===== config.mk =====
export PLATFORM = ihp-sg13g2
export DESIGN_NAME = mem_copy_dma
export DESIGN_NICKNAME = d
export VERILOG_FILES = /design/src/rtl/mem_copy_pkg.sv /design/src/rtl/mem_copy_dma.sv
export SDC_FILE = /design/constraint.sdc
export NUM_CORES = 1
export LEC_CHECK = 0
export BUFFER_PORTS_ARGS = -buffer_cell sg13g2_buf_2
export CAP_MARGIN = 0
export CORE_UTILIZATION = 50
export DETAILED_ROUTE_END_ITERATION = 8
export PLACE_DENSITY = 0.79
export SKIP_LAST_GASP = 1
export SLEW_MARGIN = 10
export SYNTH_ARGS = -nofsm -noshare
export SYNTH_HDL_FRONTEND = slang
export SYNTH_SLANG_ARGS = --single-unit
export TNS_END_PERCENT = 30

===== constraint.sdc =====
create_clock -name clk -period 2.84 [get_ports clk]
set_clock_uncertainty 0.15 [all_clocks]
set_input_delay 0.568 -clock clk [delete_from_list [all_inputs] [get_ports clk]]
set_output_delay 0.568 -clock clk [all_outputs]
set_load 0.03 [all_outputs]

===== src/rtl/mem_copy_pkg.sv =====
// Shared types and constants for the word-granular memory-copy DMA.
package mem_copy_pkg;

  // Transfer sequencer states.
  typedef enum logic [1:0] {
    IDLE  = 2'd0,
    READ  = 2'd1,
    WRITE = 2'd2,
    DONE  = 2'd3
  } state_e;

  // Bytes per word and the matching address shift.
  localparam int WORD_BYTES = 4;
  localparam int WORD_SHIFT = 2;

endpackage


===== src/rtl/mem_copy_dma.sv =====
// Memory-copy initiator on the single-port data-memory interface.
// Copies len 32-bit words from srcAddr to dstAddr, two cycles per word,
// ascending addresses, with silent wrap at the top of the address space.
// Optional feature macro: MEM_COPY_FILL_EN adds a fill mode that writes a
// latched constant word instead of copying (one cycle per word).
//
// state | meaning
// ------+-----------------------------------------------------------------
// IDLE  | waiting for start; latches addresses, length (and fill settings)
// READ  | drives source word address, captures readData into the buffer
// WRITE | drives destination word address with memWrite; advances idx
// DONE  | single-cycle completion pulse, then back to IDLE
module mem_copy_dma
  import mem_copy_pkg::*;
#(
  parameter int ADDR_W = 32,
  parameter int DATA_W = 32,
  parameter int LEN_W  = 10
) (
  input  logic              clk,
  input  logic              rst,
  input  logic              start,
  input  logic [ADDR_W-1:0] srcAddr,
  input  logic [ADDR_W-1:0] dstAddr,
  input  logic [LEN_W-1:0]  len,
`ifdef MEM_COPY_FILL_EN
  input  logic              fill,
  input  logic [DATA_W-1:0] fillData,
`endif
  output logic              busy,
  output logic              done,
  output logic              memWrite,
  output logic [ADDR_W-1:0] addr,
  output logic [DATA_W-1:0] writeData,
  input  logic [DATA_W-1:0] readData
);

  // Addresses are held as word addresses so every emitted address is aligned.
  localparam int WA_W = ADDR_W - WORD_SHIFT;

  state_e            state_q, state_d;
  logic [WA_W-1:0]   src_q, src_d;
  logic [WA_W-1:0]   dst_q, dst_d;
  logic [LEN_W-1:0]  len_q, len_d;
  logic [LEN_W-1:0]  idx_q, idx_d;
  logic [DATA_W-1:0] buf_q, buf_d;

  logic [LEN_W-1:0]  idx_inc;
  logic              last_word;
  logic [WA_W-1:0]   idx_ext;
  logic [WA_W-1:0]   rd_word;
  logic [WA_W-1:0]   wr_word;
  logic [DATA_W-1:0] wr_src;
  logic              fill_mode;

  // Byte-lane bits of the request addresses carry no meaning for word copies.
  logic unused_addr_lsbs;
  assign unused_addr_lsbs = ^{srcAddr[WORD_SHIFT-1:0], dstAddr[WORD_SHIFT-1:0]};

`ifdef MEM_COPY_FILL_EN
  logic              fill_q, fill_d;
  logic [DATA_W-1:0] fill_data_q, fill_data_d;

  // Fill settings are captured together with the rest of the request.
  always_ff @(posedge clk or posedge rst) begin
    if (rst) begin
      fill_q      <= 1'b0;
      fill_data_q <= '0;
    end else begin
      fill_q      <= fill_d;
      fill_data_q <= fill_data_d;
    end
  end

  // Latch fill settings only when a request is accepted.
  always_comb begin
    fill_d      = fill_q;
    fill_data_d = fill_data_q;
    if (state_q == IDLE && start) begin
      fill_d      = fill;
      fill_data_d = fillData;
    end
  end

  assign fill_mode = fill_q;
  assign wr_src    = fill_q ? fill_data_q : buf_q;
`else
  assign fill_mode = 1'b0;
  assign wr_src    = buf_q;
`endif

  // idx never exceeds len-1 while in WRITE, so idx+1 cannot overflow LEN_W.
  assign idx_inc   = idx_q + LEN_W'(1);
  assign last_word = (idx_inc == len_q);
  assign idx_ext   = WA_W'(idx_q);
  assign rd_word   = src_q + idx_ext;
  assign wr_word   = dst_q + idx_ext;

  // State, request registers, index counter and word buffer.
  always_ff @(posedge clk or posedge rst) begin
    if (rst) begin
      state_q <= IDLE;
      src_q   <= '0;
      dst_q   <= '0;
      len_q   <= '0;
      idx_q   <= '0;
      buf_q   <= '0;
    end else begin
      state_q <= state_d;
      src_q   <= src_d;
      dst_q   <= dst_d;
      len_q   <= len_d;
      idx_q   <= idx_d;
      buf_q   <= buf_d;
    end
  end

  // Next-state logic; start is only looked at in IDLE.
  always_comb begin
    state_d = state_q;
    src_d   = src_q;
    dst_d   = dst_q;
    len_d   = len_q;
    idx_d   = idx_q;
    buf_d   = buf_q;
    case (state_q)
      IDLE: begin
        if (start) begin
          src_d = srcAddr[ADDR_W-1:WORD_SHIFT];
          dst_d = dstAddr[ADDR_W-1:WORD_SHIFT];
          len_d = len;
          idx_d = '0;
          if (len == '0) begin
            state_d = DONE;
          end else if (fill_mode_next()) begin
            state_d = WRITE;
          end else begin
            state_d = READ;
          end
        end
      end
      READ: begin
        buf_d   = readData;
        state_d = WRITE;
      end
      WRITE: begin
        idx_d = idx_inc;
        if (last_word) begin
          state_d = DONE;
        end else if (fill_mode) begin
          state_d = WRITE;
        end else begin
          state_d = READ;
        end
      end
      DONE: begin
        state_d = IDLE;
      end
      default: begin
        state_d = IDLE;
      end
    endcase
  end

  // Fill mode of the request being accepted (taken straight from the port).
  function automatic logic fill_mode_next();
`ifdef MEM_COPY_FILL_EN
    return fill;
`else
    return 1'b0;
`endif
  endfunction

  // Memory-port outputs decoded from the current state; idle bus is all zero.
  always_comb begin
    busy      = 1'b0;
    done      = 1'b0;
    memWrite  = 1'b0;
    addr      = '0;
    writeData = '0;
    case (state_q)
      READ: begin
        busy = 1'b1;
        addr = {rd_word, {WORD_SHIFT{1'b0}}};
      end
      WRITE: begin
        busy      = 1'b1;
        memWrite  = 1'b1;
        addr      = {wr_word, {WORD_SHIFT{1'b0}}};
        writeData = wr_src;
      end
      DONE: begin
        done = 1'b1;
      end
      default: begin
        busy = 1'b0;
      end
    endcase
  end

endmodule


# Word-level counts from Yosys, hierarchy flattened
# Cells that the tools add are included.
dict set report op_classes {
  n_mux 11
  addsub 3
  n_reduce_logical 6
  n_eq_ne 5
}
# operator count
set ops {}
lappend ops {{$pmux W32 S2} 1}
lappend ops {{$add A30 B10 Y30} 2}
lappend ops {{$mux W32} 1}
lappend ops {{$pmux W10 S2} 1}
lappend ops {{$add A10 B1 Y10 const B} 1}
lappend ops {{$eq A10 B10 Y1} 1}
lappend ops {{$logic_not A10 Y1} 1}
lappend ops {{$mux W10} 1}
lappend ops {{$pmux W2 S4} 1}
lappend ops {{$mux W2} 3}
lappend ops {{$eq A2 B2 Y1 const B} 2}
lappend ops {{$reduce_and A2 Y1} 2}
lappend ops {{$mux W1} 3}
lappend ops {{$eq A2 B1 Y1 const B} 1}
lappend ops {{$logic_not A2 Y1} 1}
lappend ops {{$ne A2 B2 Y1 const B} 1}
lappend ops {{$reduce_bool A2 Y1} 1}
lappend ops {{$reduce_or A2 Y1} 1}
dict set report word_totals {
  inputBits 109
  output_inout_bits 67
  ff_bits 114
  wordCells 31
}

# Longest topological paths before layout
# Gate-level depths: netlist of run 1.
dict set report depth {
  depth_word 4
  mapped_depth 16
  ltp_nobuf 10
}

# Worst setup path before layout of run 1
# No wires, ideal clock.
dict set report synth_path {
  kind {register -> output}
  startpoint {reg state_q[0]}
  endpoint {out addr[24]}
  path_slack_ps 144
  stages_incl_launch_ff 15
  arrival_ps 1978
  path_cell_list {dfrbpq_1 buf_16 nand2b_2 buf_8 inv_8 buf_16 mux2_1 or4_1 nor3_1 nor3_2 a221oi_1 buf_4 a21oi_2 and3_1 nor3_1}
}
dict set report synth_between {
  elab_chain_len 2
  elab_cells_between_ends 3
  cone_classes {eq/ne: 2; mux: 1}
}
# element line_no
set synth_rtl {}
lappend synth_rtl {{start, declared} mem_copy_dma.sv:41} ;# state_e state_q, state_d;
lappend synth_rtl {{start signal, assigned} mem_copy_dma.sv:109} ;# state_q <= state_d;
lappend synth_rtl {{$eq A2 B2 Y1 / $eq A2 B1 Y1 (equally long branches)} mem_copy_dma.sv:181} ;# case (state_q)
lappend synth_rtl {{$pmux W32 S2 *} mem_copy_dma.sv:181}
lappend synth_rtl {{end, declared} mem_copy_dma.sv:33} ;# output logic [ADDR_W-1:0] addr,
# Every way passes the cells marked *; elsewhere a longest branch is shown, timed or not.

# Worst setup path in the final report of run 1
dict set report layout_path {
  startpoint {reg state_q[0]}
  endpoint {out addr[30]}
}
# The elaborated chain is that of the path after synthesis.

==> impl.org, run 1 <==
** Layout
- After the flow finishes, the layout carries non-filler instances totaling 986.
- In the final layout, the share of cells above drive strength 1 is 26.6%.
- Number of nets in the layout :: 1083
- Synthesis-to-finish area growth :: 31.2%
- The finished cells cover 15900 µm².
- Fill cells in the final layout number 1118.
- The number of antenna diodes in the final layout is 0.

** Critical path
- Type of origin of the critical path :: register
- In this run the critical register-to-register path is launched from idx_q[3].
- In this run the worst path has a maximum fanout of 5.
- Data on the critical path arrives at its endpoint at 2.31 ns.
- Counting cells, the worst reg-to-reg path comes to 10.
- The worst register-to-register path ends at state_q[1].
- Required time at the worst-slack endpoint :: 2.12 ns
- Kind of capture point of the worst setup path :: primary output
- In this run the register-to-register setup slack is 0.81 ns.
- By startpoint and endpoint, the worst setup path is classified as reg -> out.

** Synthesis
- Average instance area after synthesis :: 17.6 µm²
- Cells after synthesis :: 690
- For this run, the number of Yosys warnings is 1.
- Cell variety after synth :: 36
- Top cells by area, synth :: sg13g2_dfrbpq_1, sg13g2_mux2_1, sg13g2_and2_1
- Leading post-synthesis cells by instance count :: sg13g2_mux2_1, sg13g2_dfrbpq_1, sg13g2_nor2_1, sg13g2_buf_1, sg13g2_and2_1
- sg13g2_mux2_1 is the most common cell in the netlist.
- Most used flip-flop cell after synthesis :: sg13g2_dfrbpq_1
- After synthesis, flip-flops and latches occupy 46.0% of the total area.
- Cell area after synthesis :: 12100 µm²
- Top-area cell type share of the netlist area :: 46.0%
- The largest total area in the synthesized netlist belongs to sg13g2_dfrbpq_1.
- Post-synthesis sequential element count :: 114

** Timing
- Fin crit period :: 3.03 ns
- Final hold slack :: 0.160 ns
- Once routing completed, OpenROAD measured the worst setup slack at -0.188 ns.
- Final Cycle Share :: 107%
- Timing would allow up to 330 MHz.
- Final setup viols :: 21
- At the pin with the least slew margin, the transition time is 0.334 ns.
- Slew margin rel. :: 86.7%
- Pins over their fanout limit :: 1
- Setup repair after global routing could not meet its margin everywhere.
- The number of slew-limit violations in the final report was 0.
- The number of hold-slack violations in the final timing report is 0.

** Routing
- Vias :: 5711
- Drt first pass iters :: 4
- After detailed routing, the number of vias per cell comes to 5.79.
- Routed WL per cell :: 27.1 µm
- Initial DRC count :: 249
- Post-detailed-routing wire length :: 26700 µm
- Residual antenna-violating net count after detailed routing :: 0
- DRC Markers :: 0

** Pwr
- In this run switching power makes up 28.0% of total power.
- The internal portion of the total power is 6.31 mW.
- For this design the static power due to leakage is 604 nW.
- The clock network accounts for 26.6% of the total power.
- Across the VDD grid, the largest voltage drop is 19.0 mV.
- Relative contribution of sequential cells to total power :: 40.7%
- The completed layout was analyzed and its total power is 8.77 mW.
- Logic gate share of total power :: 32.7%
- The analysis attributes to net switching a power of 2.46 mW.
- Power density over cell area :: 550 nW/µm²

** GRT
- Number of global-route vias before repair :: 6054
- Initial antenna violation count :: 0
- Global routing used 9.83% of the available tracks.
- The first global-routing pass estimated 41000 µm of wire.
- Pin count of the biggest net entering global routing :: 17
- Summed over all layers, the global routing overflow is 0.

** Floorplanning
- The core region is 23500 µm².
- Die Wd :: 191 µm
- Once the floorplan was initialized, standard cells occupied 51.7% of the core.
- Boundary pin count :: 176
- After floorplanning, the core was divided into 40 placement rows.
- Tapcells :: 0
- Floorplan die height :: 191 µm
- The floorplan step defined a die boundary enclosing 36400 µm².

** Run
- Max-cap violations in this run came to 0.

** Clocking
- In this run, post-CTS hold repair placed 0 buffers.
- Clock H-tree levels :: 5
- The clock reaches the later pin of the worst-skew pair after 0.37 ns.
- Number of clock buffers inserted by TritonCTS :: 49
- TritonCTS clock tree :: built
- Counting along the longest clock path gives a buffer depth of 3.
- After clock tree synthesis, the clock-pin slew on the worst setup and hold paths is 0.02 ns.
- Clock Tree Root :: sg13g2_buf_8
- Counting every sink on the clock net gives 114.

** Outcome
- Failing checks :: fanout limit, setup timing
- The run finished, with violations left.

** Placed design
- After detailed placement, the total cell area comes to 13800 µm².
- Count of buffers from port buffering :: 169
- Minimum setup slack after placement :: 0.00258 ns
- Placed insts :: 889
- Detailed Place HPWL :: 20200 µm
- Gpl congestion :: 0.568

** Hold path
- Hold/Removal Path Class :: reg -> reg
- Counting instances, the worst hold path has a depth of 1.
- In this run the most critical hold path is launched from state_q[1].
- The worst hold path terminates at state_q[1].
[worst max-delay path, cell delays in order (launching register included)]
cell             delay, ns
sg13g2_dfrbpq_1       0.17
sg13g2_nand2b_2       0.16
sg13g2_buf_2          0.13
sg13g2_buf_8          0.08
sg13g2_and3_1         0.08
sg13g2_or4_1          0.22
sg13g2_nor3_2         0.14
sg13g2_nor3_2         0.11
sg13g2_a221oi_1       0.16
sg13g2_buf_2          0.14
sg13g2_buf_2          0.12
sg13g2_a21oi_1        0.10
sg13g2_a21oi_1        0.10
sg13g2_nand2b_1       0.11
sg13g2_buf_4          0.13
[layout make-up]
class,count,area [µm²],area share [%]
repair buffers,288,2650,16.6
clock buffers,49,1500,9.44
tie cells,2,14.5,0.0911
multi-input cells,498,5970,37.5
flip-flops and latches,114,5590,35.1
clock inverters,14,76.2,0.478
inverters,21,129,0.809
[flip-flops by register name, summed over array words and instances (netlist names)]
signal   count
dst_q       30
idx_q       10
src_q       30
buf_q       32
len_q       10
state_q      2
[how the worst max path moves through the flow]
stage,startpoint,to
final,state_q[0],addr[30]
after global routing,state_q[0],addr[30]
after CTS,state_q[0],addr[25]
after detailed placement,state_q[1],addr[24]
after global placement,state_q[1],addr[24]
after floorplan,state_q[0],addr[24]
[metrics by stage]
step                TNS [ns]  util (%)
floorplan                  0         -
global placement           0      58.8
detailed placement         0      58.8
CTS                    -2.41      67.4
global route           -5.98      67.7
finish                 -2.28      67.7
[repair_timing]
item	4_1_cts	5_1_grt
setup endpoints to repair	23	23
gates cloned	0	0
setup buffers	30	6
pin swaps	15	11
gates resized for setup	33	11
[cells in the final DEF (no fill, tap or decap), types with 24 or more instances in the layout]
master	Yosys	final
sg13g2_mux2_1	126	124
sg13g2_buf_2	3	176
sg13g2_nand3_1	31	31
sg13g2_buf_1	48	98
sg13g2_nor2_1	52	49
sg13g2_inv_1	20	33
sg13g2_o21ai_1	37	37
sg13g2_a21oi_1	27	24
sg13g2_and2_1	47	47
sg13g2_buf_8	1	41
sg13g2_dfrbpq_1	114	113
sg13g2_nand2_1	43	41
[routing by layer]
metal / vias to the layer above / GRT usage (%) / routed length, µm
Metal1: 3061 / - / -
Metal2: 2541 / 25.9 / 15200
Metal3: 107 / 14.4 / 10900
Metal4: 2 / 0.208 / 690
Metal5: - / 0 / 13
[logic make-up (layout without fill, tap and decap cells)]
logic type,Yosys count,in the layout,synth area share [%]
flip-flops,114,114,46.0
XOR/XNOR,29,29,3.47
AO/OA/AOI/OAI,92,92,7.68
other,1,2,0.0598
buffers and inverters,77,372,5.32
AND/OR/NAND/NOR,250,250,18.5
multiplexers,127,127,19.0
[power groups by stage]
stage          sequential (mW)  clock (mW)  combinational (mW)
6_report                  3.57        2.34                2.86
5_1_grt                   3.64        2.45                3.10
4_1_cts                   3.57        2.36                2.83
3_5_place_dp              3.58           0                2.67
3_3_place_gp              3.56           0                2.62
2_1_floorplan             3.44           0                2.04
No activity file was read; power rests on OpenSTA's default activity.
==> run 2: changes to the inputs <==
- PLACE_DENSITY: 0.79 -> 0.76
==> run 2 against run 1 <==
Effect of this change:
- the flow still finishes with violations (fanout limit, setup timing)
- routed wire length up 4.9%
- design area down 0.14%
- cell count up 0.10%
- critical path depth up 1
- clock-buffer cell count unchanged
- combinational power about the same
- die area unchanged
==> impl.org, run 2 (synthesis gave the netlist of run 1 again) <==
** Critical path
- The worst setup path is captured at a primary output.
- Along the worst path, the maximum fanout reaches 8.
- Highest cell delay on the worst timing path :: 0.22 ns
- Crit path max-delay cell type :: sg13g2_nor3_2
- The worst setup path is launched from a register.
- The critical path in this run is classified as reg -> out.
- Required time at the worst-slack endpoint :: 2.12 ns
- The signal on the critical path passes through nand2b_2 > inv_8 > buf_8 > mux2_1 > a221oi_1 > buf_1 > nor3_2 > nor3_2 > a221oi_1 > buf_2 > buf_8 > a221oi_1 > a21oi_1 > nand2b_1 > buf_8.
- CP Data Arrival Time :: 2.45 ns

** Routing
- Routed WL per cell :: 28.4 µm
- Vias per inst :: 5.98
- Post-detailed-routing wire length :: 28000 µm
- Summing over every cut layer, the via total after detailed routing is 5900.
- Initial DRC count :: 318
- Drt first pass iters :: 4
- After detailed routing, the number of remaining DRC violations is 0.
- In this run the remaining antenna-violating nets after routing total 0.

** Clocking
- Counting the buffers created by CTS gives 49.
- The clock reaches the later pin of the worst-skew pair after 0.37 ns.
- Hold buffer count at cts :: 0
- Number of clock sinks :: 114
- Max Root-Sink Buffers :: 3
- TritonCTS built the clock tree.
- Clock-pin slew was measured on the worst setup and hold paths at 0.02 ns.
- Clock H-tree levels :: 5
- The root buffer cell chosen for the clock tree is sg13g2_buf_8.

** GRT
- Global routing used 10.2% of the available tracks.
- Global routing finished with a remaining overflow of 0.
- Initial antenna violation count :: 0
- The via count of the first global-routing pass was 6043.
- The first global-routing pass estimated 42500 µm of wire.
- Pin count of the biggest net entering global routing :: 17

** Layout
- In the final design database the tool counted 1084 nets.
- The repair_antennas step left the layout with diodes totalling 0.
- Registers take 5590 µm².
- In the final layout, the registers with the most flip-flops are buf_q (32), dst_q (30), src_q (30).
- Util after Layout :: 67.7%
- Leaving out fill and tap cells, the most frequent cell in the layout is sg13g2_buf_2.
- The area growth from synthesis to layout is 31.0%.
- Area of all placed cells without fillers :: 15900 µm²
- The multi-input combinational cells in the finished layout cover a total of 5970 µm².
- In the layout the commonest cells are sg13g2_buf_2, sg13g2_mux2_1, sg13g2_dfrbpq_1.
- Proportion of layout cells with a drive suffix above 1 :: 26.4%
- The layout has 1094 filler cells.
- Flip-flop count of the largest register after layout :: 32
- Counting flops per register, the top entry is buf_q.

** Timing
- Transition time at the pin with the least slew margin :: 0.606 ns
- Final Cycle Share :: 111%
- The number of slew-limit violations in the final report was 0.
- Static timing analysis puts the maximum clock frequency at 316 MHz.
- Once routing completed, OpenROAD measured the worst setup slack at -0.324 ns.
- Fin crit period :: 3.16 ns
- Slew margin rel. :: 75.8%
- Pins over their fanout limit :: 1
- The tightest hold path in the finished design has a slack of 0.163 ns.
- Final setup viols :: 26
- Setup repair after global routing could not meet its margin everywhere.
- Final hold vios :: 0

** Hold path
- The path class of the tightest hold or removal check is reg -> reg.

** Placed design
- Gpl congestion :: 0.569
- Count of buffers from port buffering :: 169
- Detailed placement ended at an HPWL of 21000 µm.
- After detailed placement, the total cell area comes to 13800 µm².

** Floorplanning
- Measured along the x axis, the die boundary spans 191 µm.
- Boundary pin count :: 176
- The floorplan step defined a core boundary enclosing 23500 µm².
- Floorplan die height :: 191 µm
- Row cnt :: 40
- The initial utilization of the core area, before any placement, comes to 51.7%.
- Tapcells :: 0
- The die covers 36400 µm².

** Pwr
- Power density over cell area :: 553 nW/µm²
- Leakage power summed over all cells :: 610 nW
- Peak supply drop :: 13.1 mV

** Outcome
- Outcome :: complete, but fails checks
- Failing checks :: fanout limit, setup timing

** Run
- Number of violations of the max-capacitance limit :: 0
==> run 2: what timing repair did <==
action                     4_1_cts  5_1_grt
gates cloned                     0        0
gates resized for setup         15       27
pin swaps                       12       20
setup endpoints to repair       23       35
setup buffers                   27       15
==> run 2: cell type report <==
class | instances | area share, %
clock buffer | 49 | 9.45
clock inverter | 14 | 0.479
multi-input combinational | 498 | 37.5
tie | 2 | 0.0912
sequential | 114 | 35.1
inverter | 21 | 0.810
timing repair buffer | 289 | 16.5
==> run 2: stage by stage <==
| stage | power (mW) | worst slack (ns) | setup TNS, ns | instances |
|---|---|---|---|---|
| floorplan | 5.48 | 0.144 | 0 | 691 |
| global placement | 6.16 | 0.0481 | 0 | 887 |
| detailed placement | 6.27 | -0.0153 | -0.0192 | 887 |
| CTS | 8.71 | -0.250 | -4.41 | 977 |
| global route | 9.20 | -0.454 | -10.32 | 987 |
| finish | 8.79 | -0.324 | -5.88 | 987 |
==> run 2: where the power goes <==
part	total (mW)	internal [mW]	switching [mW]
registers	3.57	3.21	0.365
logic	2.87	1.41	1.46
clock network	2.35	1.68	0.666
==> run 2: critical path: cells and delay by family (launching register included) <==
kind	cells	cell delay, ns
simple gates	4	0.56
compound gates	4	0.58
flops	1	0.18
buf+inv	6	0.60
mux	1	0.15
==> run 2: per-layer routing <==
layer | vias to the layer above | GRT usage, % | wire, µm
Metal1 | 3054 | - | -
Metal2 | 2694 | 27.8 | 16000
Metal3 | 152 | 14.3 | 11000
Metal4 | 0 | 0.159 | 1000
Metal5 | - | 0 | 0
==> run 2: worst paths after layout <==
check                                start          to  slack (ns)  cells past startpoint
worst max-delay path            state_q[0]    addr[27]       -0.32                     15
worst min-delay path             buf_q[26]   buf_q[26]        0.16                      1
worst max register to register    idx_q[3]  state_q[1]        0.79                     10
worst min register to register   buf_q[26]   buf_q[26]        0.16                      1
max in group asynchronous              rst   dst_q[19]        1.55                      5
min in group asynchronous              rst    dst_q[0]        0.45                      3
==> run 3: changes to the inputs <==
--- a/config.mk
+++ b/config.mk
@@ -8,7 +8,8 @@
 export BUFFER_PORTS_ARGS = -buffer_cell sg13g2_buf_2
 export CAP_MARGIN = 0
-export CORE_UTILIZATION = 50
+export CORE_MARGIN = 17
+export CORE_UTILIZATION = 55
 export DETAILED_ROUTE_END_ITERATION = 8
-export PLACE_DENSITY = 0.76
+export PLACE_DENSITY = 0.79
 export SKIP_LAST_GASP = 1
 export SLEW_MARGIN = 10
==> constraint.sdc (replaced) <==
create_clock -name clk -period 3.2 [get_ports clk]
set_clock_uncertainty 0.15 [all_clocks]
set_input_delay 0 -clock clk [delete_from_list [all_inputs] [get_ports clk]]
set_output_delay 0 -clock clk [all_outputs]
set_load 0.03 [all_outputs]
==> run 3 against run 2 <==
Effect of this change:
- the flow finishes with violations (fanout limit)
- critical path depth shrank 3
- clock-buffer cell count is the same
- global-route usage up 2.0 points
- sequential share of layout area down 2.4 points
- core utilization increased by 12 points
- design area up 7.2%
- flip-flop and latch count is the same
- largest cell class unchanged
- highest routed layer is now Metal5
==> impl.org, run 3 (synthesis gave the netlist of run 1 again) <==
** Outcome
- The flow ran to the end, but the final reports show violations.
- Failing checks :: fanout limit

** Timing
- RSZ-0062 raised after global routing :: true
- Final hold analysis gives a worst-case slack of 0.0365 ns.
- Of the available clock period, the critical path in the final layout requires 97.1%.
- Slew margin rel. :: 76.2%
- At the pin with the least slew margin, the transition time is 0.597 ns.
- Slew Limit Fails :: 0
- Setup violations remaining at the end of the flow were counted as 0.
- Fin crit period :: 3.11 ns
- Achievable Freq :: 322 MHz
- Final hold vios :: 0
- Pins over their fanout limit :: 1

** Floorplanning
- During I/O placement, the number of pins put on the boundary was 176.
- The flow inserted 0 tap cells.
- Die area :: 33300 µm²
- Die Wd :: 183 µm
- Row cnt :: 38
- Starting utilization of the core area :: 57.0%
- Measured along the y axis, the die boundary spans 183 µm.
- Floorplan core area :: 21300 µm²

** Layout
- Register bank with the most flops :: buf_q
- Leaving out fill and tap cells, the most frequent cell in the layout is sg13g2_buf_2.
- Proportion of layout cells with a drive suffix above 1 :: 21.5%
- From synthesis to final layout, the design area changed by 40.3%.
- The library cells used most frequently in the layout, excluding fill and tap cells, are sg13g2_buf_2, sg13g2_mux2_1, sg13g2_dfrbpq_1.
- Flip-flop count of the largest register after layout :: 32
- 0 antenna diodes ended up in the layout.
- Largest registers :: buf_q (32), dst_q (30), src_q (30)
- After filler insertion, the fill cell instance count of the layout stands at 765.
- Util after Layout :: 80.0%
- Number of nets in the layout :: 1147

** Clocking
- TritonCTS clock tree :: built
- Clock H-tree levels :: 5
- Buffers inserted during clock tree synthesis total 49.
- Max Root-Sink Buffers :: 3
- CTS-repair resized insts :: 0
- Number of clock sinks :: 114
- Clock slew at reported path FFs :: 0.03 ns
- Insertion delay of the later-clocked pin in the worst-skew pair :: 0.36 ns
- Clock Tree Root :: sg13g2_buf_8

** Critical path
- Setup crit end :: addr[28]
- In this run the worst setup path begins at state_q[1].
- The endpoint identified for the worst register-to-register timing path is state_q[1].
- Type of origin of the critical path :: register
- CP Data Arrival Time :: 2.96 ns
- The number of cells on the worst reg-to-reg path is 10.
- Origin of the critical flop-to-flop path :: idx_q[3]
- Worst-case register-to-register setup slack :: 1.03 ns
- Data on the critical path is required at its endpoint by 3.05 ns.
- Of all nets on the critical path, the largest fanout is 8.
- The critical path is of the reg -> out type.
- Kind of capture point of the worst setup path :: primary output

** Placed design
- Count of buffers from port buffering :: 169
- The congestion estimate from routability-driven global placement came to 0.555.
- Detailed Place HPWL :: 20600 µm

** Pwr
- Dividing total power by cell area gives a power density of 458 nW/µm².
- Total power :: 7.81 mW
- Summed over all cells, the static leakage comes to 442 nW.
- VDD sags by at most 8.59 mV.

** Routing
- Vias per inst :: 6.26
- Routed WL per cell :: 29.4 µm
- The routed layout has 6572 vias.
- Residual antenna-violating net count after detailed routing :: 0
- The first routing iteration left 469 violations.
- Drt first pass iters :: 4
- DRC Markers :: 0
- Wires add up to 30900 µm.

** Run
- Number of violations of the max-capacitance limit :: 0

** Hold path
- The tightest min-delay check is of the in -> reg type.
- In this run the most critical hold path is launched from readData[25].

** GRT
- First-pass GRT wire length :: 46900 µm
- Across every metal layer, demand over resource in global routing totals 12.2%.
- The via count of the first global-routing pass is 6584.
- Initial antenna violation count :: 0
- After global routing the overflow that remains totals 0.
- Pin count of the biggest net entering global routing :: 17
-- run 3: cell count changes in the layout (fill, tap and decap cells not counted), sizes merged --
cell | previous run | this run
dlygate4sd3 | 0 | 106
buf | 338 | 295
-- run 3: how the worst min path moves through the flow --
stage / end / slack [ns] / depth (start not counted)
after detailed placement: dst_q[2] / 0.02 / 3
final: buf_q[25] / 0.04 / 3
after floorplan: dst_q[1] / -0.05 / 2
after global placement: src_q[1] / 0.01 / 3
after global routing: buf_q[24] / 0.02 / 3
after CTS: buf_q[28] / 0.01 / 3
-- run 3: area by class of cell --
class | instances | area, µm² | share of cell area [%]
multi-input cells | 498 | 5910 | 34.7
clock inverters | 14 | 76.2 | 0.447
repair buffers | 352 | 3830 | 22.5
inverters | 21 | 127 | 0.745
tie cells | 2 | 14.5 | 0.0852
clock buffers | 49 | 1500 | 8.82
flip-flops and latches | 114 | 5580 | 32.8
-- run 3: critical path, stage by stage, from the launching register on --
cell	delay (ns)
sg13g2_dfrbpq_1	0.22
sg13g2_nand2b_2	0.15
sg13g2_inv_8	0.06
sg13g2_buf_1	0.21
sg13g2_mux2_1	0.23
sg13g2_or4_1	0.19
sg13g2_nor3_1	0.21
sg13g2_nor3_2	0.11
sg13g2_a221oi_1	0.51
sg13g2_a21oi_2	0.26
sg13g2_nand3_1	0.13
sg13g2_mux2_1	0.19
sg13g2_buf_2	0.12
-- run 3: layer usage --
metal   wire length [µm]  global-route usage [%]
Metal2             17900                    34.8
Metal3             11100                    15.6
Metal4              1960                   0.951
Metal5                 4                       0
-- run 3: timing repair --
item                                    4_1_cts  5_1_grt
hold buffers                                106        0
endpoints found under the hold margin       116        0
endpoints found under the setup margin        0       12
setup buffers                                 0        5
-- run 3: through the flow --
| step | setup TNS [ns] | area (µm²) | std cells | setup slack (ns) |
|---|---|---|---|---|
| after floorplan | 0 | 12200 | 691 | 0.887 |
| after global placement | 0 | 13700 | 876 | 0.633 |
| after detailed placement | 0 | 13700 | 876 | 0.504 |
| after CTS | 0 | 17000 | 1045 | 0.101 |
| after global routing | -0.509 | 17000 | 1050 | -0.118 |
| final | 0 | 17000 | 1050 | 0.0935 |
-- run 3: power breakdown --
group	internal [mW]	switching, mW
logic	1.21	1.31
clock network	1.49	0.597
registers	2.85	0.347
total	5.55	2.25
